`src/rtl/piso_unloader.sv`:
```
// piso_unloader: transmit side of the parallel-load register path.
//
// A start command captures a parallel word. The word then leaves one bit per clock on sdo,
// with valid and first/last framing strobes. The command encoding is the 2-bit PE code of the
// load-register family: 11 start, 10 pause, 01 abort, 00 none.
//
// Ports
//   clk_i         clock; all logic on the rising edge
//   r_i           synchronous active-high reset
//   pe_i          2-bit command
//   d_i           parallel word, sampled only when a start is accepted
//   sdo_o         serial data out
//   sdo_valid_o   sdo_o carries a payload bit this cycle
//   first_o       high with the first payload bit of a word
//   last_o        high with the final payload bit of a word
//   busy_o        a word is in flight (shifting or paused)
//   done_o        1-cycle pulse after the final bit of a word
//   aborted_o     1-cycle pulse after a word is dropped by an abort
//
// Every output is a flop. Its next value is derived from the next state, so a start accepted
// at one edge shows the first bit straight after that edge. A start issued in the done cycle
// therefore leaves exactly one idle cycle between frames.

module piso_unloader #(
  parameter int unsigned WIDTH     = 4,
  parameter bit          MSB_FIRST = 1'b0
) (
  input  logic             clk_i,
  input  logic             r_i,
  input  logic [1:0]       pe_i,
  input  logic [WIDTH-1:0] d_i,
  output logic             sdo_o,
  output logic             sdo_valid_o,
  output logic             first_o,
  output logic             last_o,
  output logic             busy_o,
  output logic             done_o,
  output logic             aborted_o
);

  localparam int unsigned CntW = $clog2(WIDTH);
  localparam logic [CntW-1:0] CntMax = CntW'(WIDTH - 1);

  localparam logic [1:0] CmdStart = 2'b11;
  localparam logic [1:0] CmdPause = 2'b10;
  localparam logic [1:0] CmdAbort = 2'b01;

  typedef enum logic [1:0] {
    StIdle,
    StShift,
    StPause
  } state_e;

  state_e           state_q, state_d;
  logic [WIDTH-1:0] shreg_q, shreg_d;
  logic [CntW-1:0]  cnt_q, cnt_d;

  logic sdo_q, sdo_d;
  logic sdo_valid_q, sdo_valid_d;
  logic first_q, first_d;
  logic last_q, last_d;
  logic busy_q, busy_d;
  logic done_q, done_d;
  logic aborted_q, aborted_d;

  // shreg always holds the bit currently on show (or about to be) at its head end.
  logic [WIDTH-1:0] shreg_adv;
  logic             head_bit;

  always_comb begin
    shreg_adv = '0;
    if (MSB_FIRST) begin
      shreg_adv = {shreg_q[WIDTH-2:0], 1'b0};
    end else begin
      shreg_adv = {1'b0, shreg_q[WIDTH-1:1]};
    end
  end

  // Next-state logic. In SHIFT the bit on show this cycle is consumed at the coming edge
  // unless an abort drops it. A pause still consumes it, and the following bit waits in PAUSE.
  always_comb begin
    state_d   = state_q;
    shreg_d   = shreg_q;
    cnt_d     = cnt_q;
    done_d    = 1'b0;
    aborted_d = 1'b0;

    case (state_q)
      StIdle: begin
        // Pause and abort have no meaning without a word in flight.
        if (pe_i == CmdStart) begin
          shreg_d = d_i;
          cnt_d   = '0;
          state_d = StShift;
        end
      end

      StShift: begin
        if (pe_i == CmdAbort) begin
          shreg_d   = '0;
          cnt_d     = '0;
          aborted_d = 1'b1;
          state_d   = StIdle;
        end else begin
          shreg_d = shreg_adv;
          if (cnt_q == CntMax) begin
            // The final bit just went out; a pause here has nothing left to hold.
            cnt_d   = '0;
            done_d  = 1'b1;
            state_d = StIdle;
          end else begin
            cnt_d = cnt_q + CntW'(1);
            if (pe_i == CmdPause) begin
              state_d = StPause;
            end
          end
        end
      end

      StPause: begin
        if (pe_i == CmdAbort) begin
          shreg_d   = '0;
          cnt_d     = '0;
          aborted_d = 1'b1;
          state_d   = StIdle;
        end else if (pe_i != CmdPause) begin
          // Start is ignored mid-word, so it resumes just like "none".
          state_d = StShift;
        end
      end

      default: begin
        state_d = StIdle;
      end
    endcase
  end

  // Output next values, taken from the state the machine is about to enter.
  always_comb begin
    head_bit    = MSB_FIRST ? shreg_d[WIDTH-1] : shreg_d[0];
    sdo_valid_d = (state_d == StShift);
    // sdo holds its last value whenever no bit is on show.
    sdo_d       = sdo_valid_d ? head_bit : sdo_q;
    first_d     = sdo_valid_d && (cnt_d == '0);
    last_d      = sdo_valid_d && (cnt_d == CntMax);
    busy_d      = (state_d != StIdle);
  end

  always_ff @(posedge clk_i) begin
    if (r_i) begin
      state_q     <= StIdle;
      shreg_q     <= '0;
      cnt_q       <= '0;
      sdo_q       <= 1'b0;
      sdo_valid_q <= 1'b0;
      first_q     <= 1'b0;
      last_q      <= 1'b0;
      busy_q      <= 1'b0;
      done_q      <= 1'b0;
      aborted_q   <= 1'b0;
    end else begin
      state_q     <= state_d;
      shreg_q     <= shreg_d;
      cnt_q       <= cnt_d;
      sdo_q       <= sdo_d;
      sdo_valid_q <= sdo_valid_d;
      first_q     <= first_d;
      last_q      <= last_d;
      busy_q      <= busy_d;
      done_q      <= done_d;
      aborted_q   <= aborted_d;
    end
  end

  assign sdo_o       = sdo_q;
  assign sdo_valid_o = sdo_valid_q;
  assign first_o     = first_q;
  assign last_o      = last_q;
  assign busy_o      = busy_q;
  assign done_o      = done_q;
  assign aborted_o   = aborted_q;

endmodule

```
`config.mk`:
```
export PLATFORM = asap7
export DESIGN_NAME = piso_unloader
export DESIGN_NICKNAME = d
export VERILOG_FILES = /design/src/rtl/piso_unloader.sv
export SDC_FILE = /design/constraint.sdc
export NUM_CORES = 1
export LEC_CHECK = 0
export ABC_AREA = 0
export BUFFER_PORTS_ARGS = -buffer_cell BUFx4_ASAP7_75t_R
export CAP_MARGIN = 5
export CORE_MARGIN = 2
export CORE_UTILIZATION = 58
export CORNER = TC
export CTS_CLUSTER_SIZE = 24
export DETAILED_ROUTE_END_ITERATION = 6
export PLACE_DENSITY_LB_ADDON = 0.2
export SETUP_SLACK_MARGIN = 40.0
export SLEW_MARGIN = 0
export SYNTH_ARGS = -nofsm -noshare
export SYNTH_HDL_FRONTEND = slang
export SYNTH_SLANG_ARGS = --single-unit
```
`constraint.sdc`:
```
# times in ps, capacitances in fF
create_clock -name clk_i -period 450 [get_ports clk_i]
set_input_delay 135 -clock clk_i [delete_from_list [all_inputs] [get_ports clk_i]]
set_output_delay 135 -clock clk_i [all_outputs]
set_load 1 [all_outputs]
```
Yosys cells after proc, flatten, opt, wreduce, memory -nomap -nowiden --
Cells that the tools add are included.
Storage, ports and cells: output and inout port bits 7, register bits after elaboration 15, input bits 8
Cells by class: reductions and logical operators 10, mux-type cells 18, equality and inequality tests 11, $add $sub $neg 1, bitwise logic cells 2
Operators with widths (count):
- $mux 2 | 10
- $pmux 2 s3 | 2
- $pmux 4 s3 | 1
- $eq 2x2->1 const B | 5
- $mux 4 | 2
- $eq 2x1->1 const B | 3
- $ne 2x2->1 const B | 3
- $logic_not 2->1 | 2
- $reduce_or 2->1 | 2
- $mux 3 | 1
- $reduce_and 3->1 | 1
- $reduce_bool 3->1 | 1
- $reduce_or 3->1 | 1
- $add 2x1->2 const B | 1
- $logic_and 1x1->1 | 2
- $mux 1 | 2
- $not 1->1 | 2
- $reduce_bool 2->1 | 1

Logic depth before layout (Yosys ltp) --
Gate-level depths: netlist of run 1.
depth in word-level cells 7, gate-level depth with buffers 5

Worst setup path before layout of run 1 --
No wires, ideal clock.
path kind input port to flip-flop, from input port pe_i[1], to register sdo_q, in the netlist sdo_o, arrival 264.1 ps, data required time 430.0 ps, setup slack 165.9 ps, cell stages on the path 5, path through BUFx6f > XOR2x1 > AO221x2 > AOI21x1 > OA31x2
Between the ends: longest elaborated chain between the ends 6, elaborated cells on any way between the ends 16, classes of those cells 5 x eq/ne; 11 x mux
RTL lines:
- start, declared | RTL line 30 | input logic [1:0] pe_i,
- $eq 2x2->1 | RTL line 113 | if (pe_i == CmdPause) begin
- $mux 2 | RTL line 113
- $mux 2 | RTL line 106 | if (cnt_q == CntMax) begin
- $mux 2 | RTL line 99 | if (pe_i == CmdAbort) begin
- $pmux 2 s3 | RTL line 88 | case (state_q)
- $eq 2x1->1 | RTL line 141 | sdo_valid_d = (state_d == StShift);
- end signal, assigned | RTL line 165 | sdo_q <= sdo_d;
- end, declared | RTL line 58 | logic sdo_q, sdo_d;
Several ways; a longest one is shown, not always the timed one. The select of a mux whose other input is x is not followed. A chain may end at the register's enable or synchronous reset.

==> flow_metrics.tcl, run 1 <==
set metrics [dict create \
    status "complete, no violations" \
    antenna_cells 0 \
    top_layer "M5" \
    synthCells 86 \
    grt_max_degree 15 \
    hold_buffers 0 \
    cts_sinks 14 \
    path_clk_slew_ps 24 \
    max_stage_delay_ps 89 \
    cts-root-buf "BUFx2" \
    initial_utilization_pct 63.6 \
    post_drt_wl_per_cell_um 1.49 \
    synth.avg_cell_area_um2 0.129 \
    drc 0 \
    final_nets 108 \
    setup_viol 0 \
    final_max_slew_viol_count 0 \
    htreeDepth 1 \
    m3_length_um 88 \
    port_buffers 14 \
    rsz0062_at_grt "no" \
    post-route-period-util_pct 70.5 \
    rows 15 \
    powerDensity_nw_per_um2 5680 \
    ys_types 31 \
    io_pins 15 \
    dp_hpwl_um 153 \
    drt_wl_total_um 191 \
    dieArea_um2 70.2 \
    die_w_um 8.38 \
    cts_tree "done" \
    critPathSlowestCell "DFFHQNx1" \
    routed-wl-m4_um 17 \
    period_minus_slack_ps 317 \
    ys_warn_count 1 \
    track_usage_pct 3.62 \
    clockBufferDepth 2 \
    m2_length_um 74 \
    cts.repair.resized 0 \
    fin_skew_ps 2.66 \
    fin_tns_setup_ps 0 \
    worstSetupStartpointType "flip-flop" \
    core_um2 17.5 \
    drt_iter0_markers 49 \
    cap_violations 0 \
    clock_latency_ps 42 \
    worstPathCellList "INVx6 > BUFx4" \
    numCtsBuffers 3 \
    tightest_slew_ps 108 \
    clock.fmax_mhz 3150 \
    drt_first_pass_iters 4 \
    path_class "flip-flop to primary output" \
    fillCellCount 104 \
    min_path_type "flip-flop to flip-flop" \
    viasPerCell 6.05 \
    syn_area_um2 11.1 \
    critPathMaxFanout 8 \
    required_ps 315 \
    grt_pass1_vias 725 \
    die_height_um 8.38 \
    cts_post_setup_buffers_inserted 0 \
    drive_above_1_share_pct 42.9 \
    synth_nets 94 \
    ys_ff_latch 14 \
    grt_pass1_wl_um 325 \
    grt_overflow 0 \
    power_uw 74.2 \
    vias 774 \
    finalHoldViolations 0 \
    max_slew_margin_pct 66.4 \
    ir_drop_mv 1.74 \
    arrival_ps 182 \
    end_kind "primary output" \
    syn_to_final_growth_pct 17.3 \
    drtAntennaViolNets 0 \
    ys_seq_area_share_pct 36.7 \
    gp_congestion 0.531 \
    p_leak_nw 11.7 \
]
stage by stage:
step	setup slack, ps	hold WS [ps]	utilization [%]	cells	instance area, um^2
floorplan	166	54.9	-	86	11.1
global placement	146	57.4	73.3	125	12.8
detailed placement	145	57.9	73.3	125	12.8
CTS	133	57.7	74.6	128	13.0
global route	127	60.1	74.6	128	13.0
finish	133	56.7	74.6	128	13.0
layout make-up:
type	count	area, um^2	area share [%]
tap	30	0.875	6.70
sequential	14	4.08	31.3
multi-input combinational	51	5.66	43.4
inverter	16	0.787	6.03
clock buffer	3	0.219	1.68
timing repair buffer	14	1.43	10.9
worst max-delay path, delay by kind of cell, from the launching register on:
kind	cells	cell delay, ps
flops	1	89
buf+inv	2	50
cells in the final DEF, fill, tap and decap left out, drive strengths merged:
cell type,count
AND4,1
AOI221,1
OR2,2
OR4,1
OR3,1
NAND2,1
AO32,4
XOR2,1
AO33,1
BUF,17
DFFHQN,14
NOR2,4
AOI21,1
AOI211,1
AO21,2
AO22,1
OA211,2
AND2,8
INV,16
OA31,1
OAI21,3
OA21,7
AND3,6
AO221,2
sequential cells by signal, indices dropped and copies added (netlist names):
name / flops
sdo_o: 1
shreg_q: 4
cnt_q: 2
done_o: 1
first_o: 1
state_q: 2
aborted_o: 1
last_o: 1
busy_o: 1
worst paths after layout:
| kind | endpoint | cells past startpoint | slack, ps | startpoint |
|---|---|---|---|---|
| worst max register to register | sdo_o$_SDFFE_PP0P_ | 4 | 210 | state_q[1]$_SDFF_PP0_ |
| worst max-delay path | sdo_valid_o | 2 | 133 | state_q[0]$_SDFF_PP0_ |
| worst min register to register | shreg_q[2]$_SDFFE_PP0P_ | 1 | 57 | shreg_q[2]$_SDFFE_PP0P_ |
| worst min-delay path | shreg_q[2]$_SDFFE_PP0P_ | 1 | 57 | shreg_q[2]$_SDFFE_PP0P_ |
cell usage after synthesis:
| cell | count | area (um^2) |
|---|---|---|
| AOI221x1 | 1 | 0.204 |
| AND2x4 | 1 | 0.146 |
| BUFx6f | 3 | 0.437 |
| OA211x2 | 2 | 0.233 |
| AO221x1 | 1 | 0.146 |
| AO21x1 | 2 | 0.175 |
| INVx6 | 1 | 0.117 |
| OA21x2 | 7 | 0.714 |
| AND4x1 | 1 | 0.102 |
| INVx2 | 1 | 0.0583 |
| AOI211x1 | 1 | 0.175 |
| AO22x1 | 1 | 0.131 |
| BUFx2 | 1 | 0.0729 |
| BUFx3 | 1 | 0.0875 |
| DFFHQNx1 | 14 | 4.08 |
| AO32x1 | 4 | 0.467 |
| XOR2x1 | 1 | 0.175 |
| OA31x2 | 1 | 0.219 |
| INVx1 | 14 | 0.612 |
| AO33x2 | 1 | 0.146 |
| AO221x2 | 1 | 0.160 |
| AND3x1 | 6 | 0.525 |
| OR2x2 | 2 | 0.175 |
| OR3x1 | 1 | 0.0875 |
| AND2x2 | 7 | 0.612 |
| NOR2x1 | 3 | 0.262 |
| OR4x1 | 1 | 0.102 |
| NAND2x1 | 1 | 0.0875 |
| OAI21x1 | 3 | 0.350 |
| AOI21x1 | 1 | 0.117 |
| NOR2x2 | 1 | 0.146 |
report_power, final:
part           internal [mW]  total, mW  switching, mW
registers             0.0391     0.0408        0.00167
logic                0.00836     0.0154        0.00708
clock network        0.00692     0.0179         0.0110
total                 0.0544     0.0742         0.0197
cell families after synthesis:
family,Yosys count,share of synthesized area [%]
AOI/OAI and AO/OA,26,29.1
and+or+nand+nor,24,20.2
buffers and inverters,21,12.5
DFF,14,36.7
xor gates and xnor gates,1,1.57
per-layer routing:
layer / vias up / track usage [%]
M7: - / 0
M6: 0 / 0
M5: 0 / 1.85
M4: 17 / 1.54
M3: 46 / 6.68
M2: 392 / 7.68
M1: 319 / -
(Power assumes the default switching activity.)
==> inputs of run 2 (changes only) <==
--- a/config.mk
+++ b/config.mk
@@ -9,7 +9,7 @@
 export BUFFER_PORTS_ARGS = -buffer_cell BUFx4_ASAP7_75t_R
 export CAP_MARGIN = 5
 export CORE_MARGIN = 2
-export CORE_UTILIZATION = 58
+export CORE_UTILIZATION = 49
 export CORNER = TC
 export CTS_CLUSTER_SIZE = 24
 export DETAILED_ROUTE_END_ITERATION = 6
==> constraint.sdc (replaced) <==
# times in ps, capacitances in fF
create_clock -name clk_i -period 290 [get_ports clk_i]
set_input_delay 87 -clock clk_i [delete_from_list [all_inputs] [get_ports clk_i]]
set_output_delay 87 -clock clk_i [all_outputs]
set_load 1 [all_outputs]
==> run 2 against run 1 <==
Clock skew up 0.46 ps. Cell count up 6.3%. Combinational power up 64%. Sequential power up 54%. Register-to-register slack worse by 150 ps. Critical path depth unchanged. Routed wire length up 1.0%. Critical endpoint unchanged.
==> flow_metrics.tcl, run 2 (synthesis results as in run 1) <==
set metrics [dict create \
    post_drt_wl_per_cell_um 1.42 \
    ir_drop_mv 3.25 \
    clockBufferDepth 2 \
    critPathMaxFanout 2 \
    final_max_slew_viol_count 0 \
    core_um2 21.6 \
    crit_path_start "state_q[0]$_SDFF_PP0_" \
    clock_latency_ps 42 \
    numCtsBuffers 3 \
    drt_first_pass_iters 2 \
    final_nets 111 \
    max_stage_delay_ps 76 \
    postPlaceCellArea_um2 13.0 \
    io_pins 15 \
    track_usage_pct 3.24 \
    switching_share_pct 26.1 \
    fin_skew_ps 3.12 \
    finalHoldViolations 0 \
    rows 17 \
    reg2reg_depth 5 \
    vias 797 \
    drc 0 \
    critPathSlowestCell "DFFHQNx2" \
    powerDensity_nw_per_um2 9120 \
    path_clk_slew_ps 26 \
    post-route-period-util_pct 83.7 \
    rsz0062_at_grt "no" \
    clock.fmax_mhz 4120 \
    cts_tree "done" \
    drive_above_1_share_pct 46.1 \
    setup_viol 0 \
    viasPerCell 5.86 \
    arrival_ps 156 \
    grt_pass1_wl_um 326 \
    tightest_slew_ps 68.2 \
    worstPathCellList "INVx6 > BUFx4" \
    cts_sinks 14 \
    grt_pass1_vias 741 \
    drtAntennaViolNets 0 \
    hold_ws_ps 57.5 \
    regMostFlops "shreg_q" \
    finalNonFillerCells 136 \
    gp_congestion 0.491 \
    end_kind "primary output" \
    status "complete, no violations" \
    required_ps 203 \
    grt_max_degree 11 \
    largest_reg_flops 4 \
    path_class "flip-flop to primary output" \
    dieArea_um2 76.8 \
    htreeDepth 1 \
    ff2ff_setup_slack_ps 59 \
    p_leak_nw 12.4 \
    drt_wl_total_um 193 \
    die_height_um 8.76 \
    antenna_cells 0 \
    dp_hpwl_um 156 \
    grt_overflow 0 \
    initial_utilization_pct 51.6 \
    top_regs "shreg_q: 4 flops, cnt_q: 2 flops, state_q: 2 flops" \
    switchingPower_uw 32.3 \
    fin_tns_setup_ps 0 \
    cap_violations 0 \
    p_seq_share_pct 50.9 \
    mostFrequentLayoutCells "14 x INVx1, 14 x BUFx4, 13 x DFFHQNx1, 7 x AND2x2, 7 x OA21x2" \
    worstSetupStartpointType "flip-flop" \
    r2r-start "state_q[0]$_SDFF_PP0_" \
    drt_iter0_markers 45 \
    dp.cells 130 \
    syn_to_final_growth_pct 21.9 \
    period_minus_slack_ps 243 \
    r2r-end "sdo_o$_SDFFE_PP0P_" \
    die_w_um 8.76 \
    crit_end "sdo_valid_o" \
    p_int_uw 91.3 \
    min_path_type "flip-flop to flip-flop" \
    max_slew_margin_pct 78.7 \
    p_clk_share_pct 28.7 \
    port_buffers 14 \
    final_core_util_pct 62.9 \
    design_area_um2 13.6 \
    comb_power_share_pct 20.5 \
    cts-root-buf "BUFx2" \
]
==> run 2: timing repair <==
| action | 4_1_cts | 5_1_grt |
|---|---|---|
| hold buffers | 0 | 0 |
| resized for setup | 1 | 0 |
| endpoints found under the setup margin | 1 | 0 |
| setup buffers | 2 | 0 |
==> run 2: final cells by class <==
type | count | area (um^2)
Fill cell | 125 | 8.00
Multi-Input combinational cell | 51 | 5.66
Sequential cell | 14 | 4.10
Timing Repair Buffer | 17 | 1.69
Tap cell | 34 | 0.991
Inverter | 16 | 0.787
Clock buffer | 4 | 0.335
==> run 2: how the worst min path moves through the flow <==
stage	from	endpoint	slack (ps)	cells after the start
finish	shreg_q[2]$_SDFFE_PP0P_	shreg_q[2]$_SDFFE_PP0P_	57	1
detailed placement	shreg_q[2]$_SDFFE_PP0P_	shreg_q[2]$_SDFFE_PP0P_	58	1
global route	shreg_q[2]$_SDFFE_PP0P_	shreg_q[2]$_SDFFE_PP0P_	60	1
CTS	shreg_q[2]$_SDFFE_PP0P_	shreg_q[2]$_SDFFE_PP0P_	57	1
floorplan	shreg_q[2]$_SDFFE_PP0P_	shreg_q[2]$_SDFFE_PP0P_	55	1
global placement	shreg_q[2]$_SDFFE_PP0P_	shreg_q[2]$_SDFFE_PP0P_	57	1
==> run 2: power by group through the flow <==
stage / clock [mW] / combinational, mW / sequential (mW)
3_3_place_gp: 0 / 0.0241 / 0.0657
6_report: 0.0355 / 0.0253 / 0.0629
4_1_cts: 0.0356 / 0.0255 / 0.0629
3_5_place_dp: 0 / 0.0242 / 0.0657
5_1_grt: 0.0373 / 0.0266 / 0.0631
2_1_floorplan: 0 / 0.0205 / 0.0646
==> run 2: metal layers <==
layer,vias to the layer above,global-route usage (%),part of all wire [%],wire (um)
M1,325,-,-,-
M2,429,6.86,40,78
M3,32,5.96,46,89
M4,11,1.95,9.3,18
M5,0,1.12,3.6,7
M6,0,0,0,0
M7,-,0,0,0
==> run 2: stage by stage <==
| step | setup WS, ps | total power, mW |
|---|---|---|
| 4_1_cts | 47.0 | 0.124 |
| 2_1_floorplan | 53.9 | 0.0851 |
| 3_5_place_dp | 33.0 | 0.0899 |
| 3_3_place_gp | 34.0 | 0.0898 |
| 5_1_grt | 42.8 | 0.127 |
| 6_report | 47.2 | 0.124 |
==> run 2: worst max-delay path: cells and delay by family, from the launching register on <==
kind	cells	cell delay (ps)
DFF	1	76
buffers and inverters	2	37
==> inputs of run 3 (changes only) <==
--- a/config.mk
+++ b/config.mk
@@ -9,7 +9,7 @@
 export BUFFER_PORTS_ARGS = -buffer_cell BUFx4_ASAP7_75t_R
 export CAP_MARGIN = 5
 export CORE_MARGIN = 2
-export CORE_UTILIZATION = 49
+export CORE_UTILIZATION = 54
 export CORNER = TC
 export CTS_CLUSTER_SIZE = 24
 export DETAILED_ROUTE_END_ITERATION = 6
==> constraint.sdc (replaced) <==
# times in ps, capacitances in fF
create_clock -name clk_i -period 245 [get_ports clk_i]
set_input_delay 73.5 -clock clk_i [delete_from_list [all_inputs] [get_ports clk_i]]
set_output_delay 73.5 -clock clk_i [all_outputs]
set_load 1 [all_outputs]
==> run 3 against run 2 <==
Worst setup slack worse by 28 ps. Critical path depth up 3. Cell count up 3.7%. Design area up 6.2%. Power up 23%. Register-to-register slack worse by 40 ps. Clock power up 21%. Highest routed layer unchanged.
==> flow_metrics.tcl, run 3 (synthesis results as in run 1) <==
set metrics [dict create \
    status "complete, no violations" \
    p_int_uw 112 \
    p_leak_nw 14.0 \
    core_um2 19.4 \
    finalNonFillerCells 141 \
    end_kind "flip-flop" \
    gp_congestion 0.498 \
    finalHoldViolations 0 \
    r2r-start "state_q[0]$_SDFF_PP0_" \
    reg2reg_depth 5 \
    grt_overflow 0 \
    switchingPower_uw 40.7 \
    fin_tns_setup_ps 0 \
    cap_violations 0 \
    die_height_um 8.54 \
    initial_utilization_pct 57.5 \
    cts_sinks 14 \
    crit_end "shreg_q[3]$_SDFFE_PP0P_" \
    tightest_slew_ps 68.0 \
    regMostFlops "shreg_q" \
    setup_viol 0 \
    viasPerCell 6.03 \
    ff2ff_setup_slack_ps 19 \
    hold_ws_ps 51.2 \
    design_area_um2 14.4 \
    drt_iter0_markers 42 \
    postPlaceCellArea_um2 13.2 \
    clock_latency_ps 43 \
    arrival_ps 267 \
    path_clk_slew_ps 27 \
    mostFrequentLayoutCells "14 x INVx1, 14 x DFFHQNx1, 8 x BUFx3" \
    numCtsBuffers 3 \
    drc 0 \
    largest_reg_flops 4 \
    grt_pass1_wl_um 355 \
    htreeDepth 1 \
    track_usage_pct 3.92 \
    top_regs "shreg_q: 4 flops, cnt_q: 2 flops, state_q: 2 flops" \
    clock.fmax_mhz 4420 \
    drive_above_1_share_pct 48.6 \
    ir_drop_mv 4.44 \
    worstSetupStartpointType "flip-flop" \
    fin_skew_ps 3.06 \
    comb_power_share_pct 23.3 \
    fillCellCount 115 \
    p_seq_share_pct 48.6 \
    switching_share_pct 26.6 \
    grt_pass1_vias 760 \
    min_path_type "input port to flip-flop" \
    io_pins 15 \
    path_class "flip-flop to flip-flop" \
    critPathMaxFanout 6 \
    drtAntennaViolNets 0 \
    syn_to_final_growth_pct 29.5 \
    drt_first_pass_iters 2 \
    post-route-period-util_pct 92.3 \
    crit_path_start "state_q[0]$_SDFF_PP0_" \
    cts-root-buf "BUFx2" \
    clockBufferDepth 2 \
    dp_hpwl_um 163 \
    dp.cells 131 \
    required_ps 286 \
    max_slew_margin_pct 78.8 \
    final_nets 118 \
    rsz0062_at_grt "yes" \
    period_minus_slack_ps 226 \
    post_drt_wl_per_cell_um 1.55 \
    p_clk_share_pct 28.1 \
    vias 850 \
    r2r-end "shreg_q[3]$_SDFFE_PP0P_" \
    grt_max_degree 10 \
    cts_tree "done" \
    antenna_cells 0 \
    dieArea_um2 72.9 \
    powerDensity_nw_per_um2 10600 \
    final_max_slew_viol_count 0 \
    rows 16 \
    power_uw 153 \
    port_buffers 14 \
    die_w_um 8.54 \
    drt_wl_total_um 219 \
]
## run 3: cell type report
class	count	area, um^2	share of cell area (%)
multi-input cells	51	5.72	39.7
flip-flops and latches	14	4.08	28.3
repair buffers	24	2.55	17.7
well taps	32	0.933	6.48
inverters	16	0.787	5.47
clock buffers	4	0.335	2.33
## run 3: routing by layer
metal / global-route usage (%) / vias up / wire (um)
M1: - / 340 / -
M2: 8.33 / 442 / 85
M3: 7.45 / 56 / 106
M4: 1.92 / 12 / 21
M5: 1.42 / 0 / 5
M6: 0 / 0 / 0
M7: 0 / - / 0
## run 3: worst min-delay path by stage
stage | start | to | slack (ps) | cells after the start
after floorplan | shreg_q[2]$_SDFFE_PP0P_ | shreg_q[2]$_SDFFE_PP0P_ | 55 | 1
after global placement | shreg_q[2]$_SDFFE_PP0P_ | shreg_q[2]$_SDFFE_PP0P_ | 58 | 1
after detailed placement | shreg_q[2]$_SDFFE_PP0P_ | shreg_q[2]$_SDFFE_PP0P_ | 58 | 1
after CTS | r_i | first_o$_SDFF_PP0_ | 52 | 2
after global routing | r_i | first_o$_SDFF_PP0_ | 50 | 2
final | r_i | first_o$_SDFF_PP0_ | 51 | 2
## run 3: power by group through the flow
| stage | clock (mW) | sequential [mW] | combinational, mW |
|---|---|---|---|
| global route | 0.0455 | 0.0744 | 0.0370 |
| finish | 0.0429 | 0.0743 | 0.0356 |
| floorplan | 0 | 0.0765 | 0.0253 |
| detailed placement | 0 | 0.0773 | 0.0303 |
| CTS | 0.0426 | 0.0743 | 0.0349 |
| global placement | 0 | 0.0773 | 0.0301 |
## run 3: worst max-delay path, cell delays in order, from the launching register on
cell and delay (ps):
DFFHQNx1 75, INVx6 13, BUFx6f 19, OR4x1 50, AO33x2 46, AND2x4 19
## run 3: what timing repair did
item                                   in CTS  in global routing
setup endpoints to repair                  10                 17
setup buffers                               6                  0
pin swaps                                   3                  2
gates resized for setup                     5                  6
hold buffers                                0                  0
endpoints found under the hold margin       0                  0
## run 3: per-stage QoR
stage	setup WS, ps	util [%]
6_report	18.9	74.4
5_1_grt	17.1	74.4
4_1_cts	21.3	73.6
3_5_place_dp	5.42	68.4
3_3_place_gp	6.56	68.4
2_1_floorplan	26.7	-
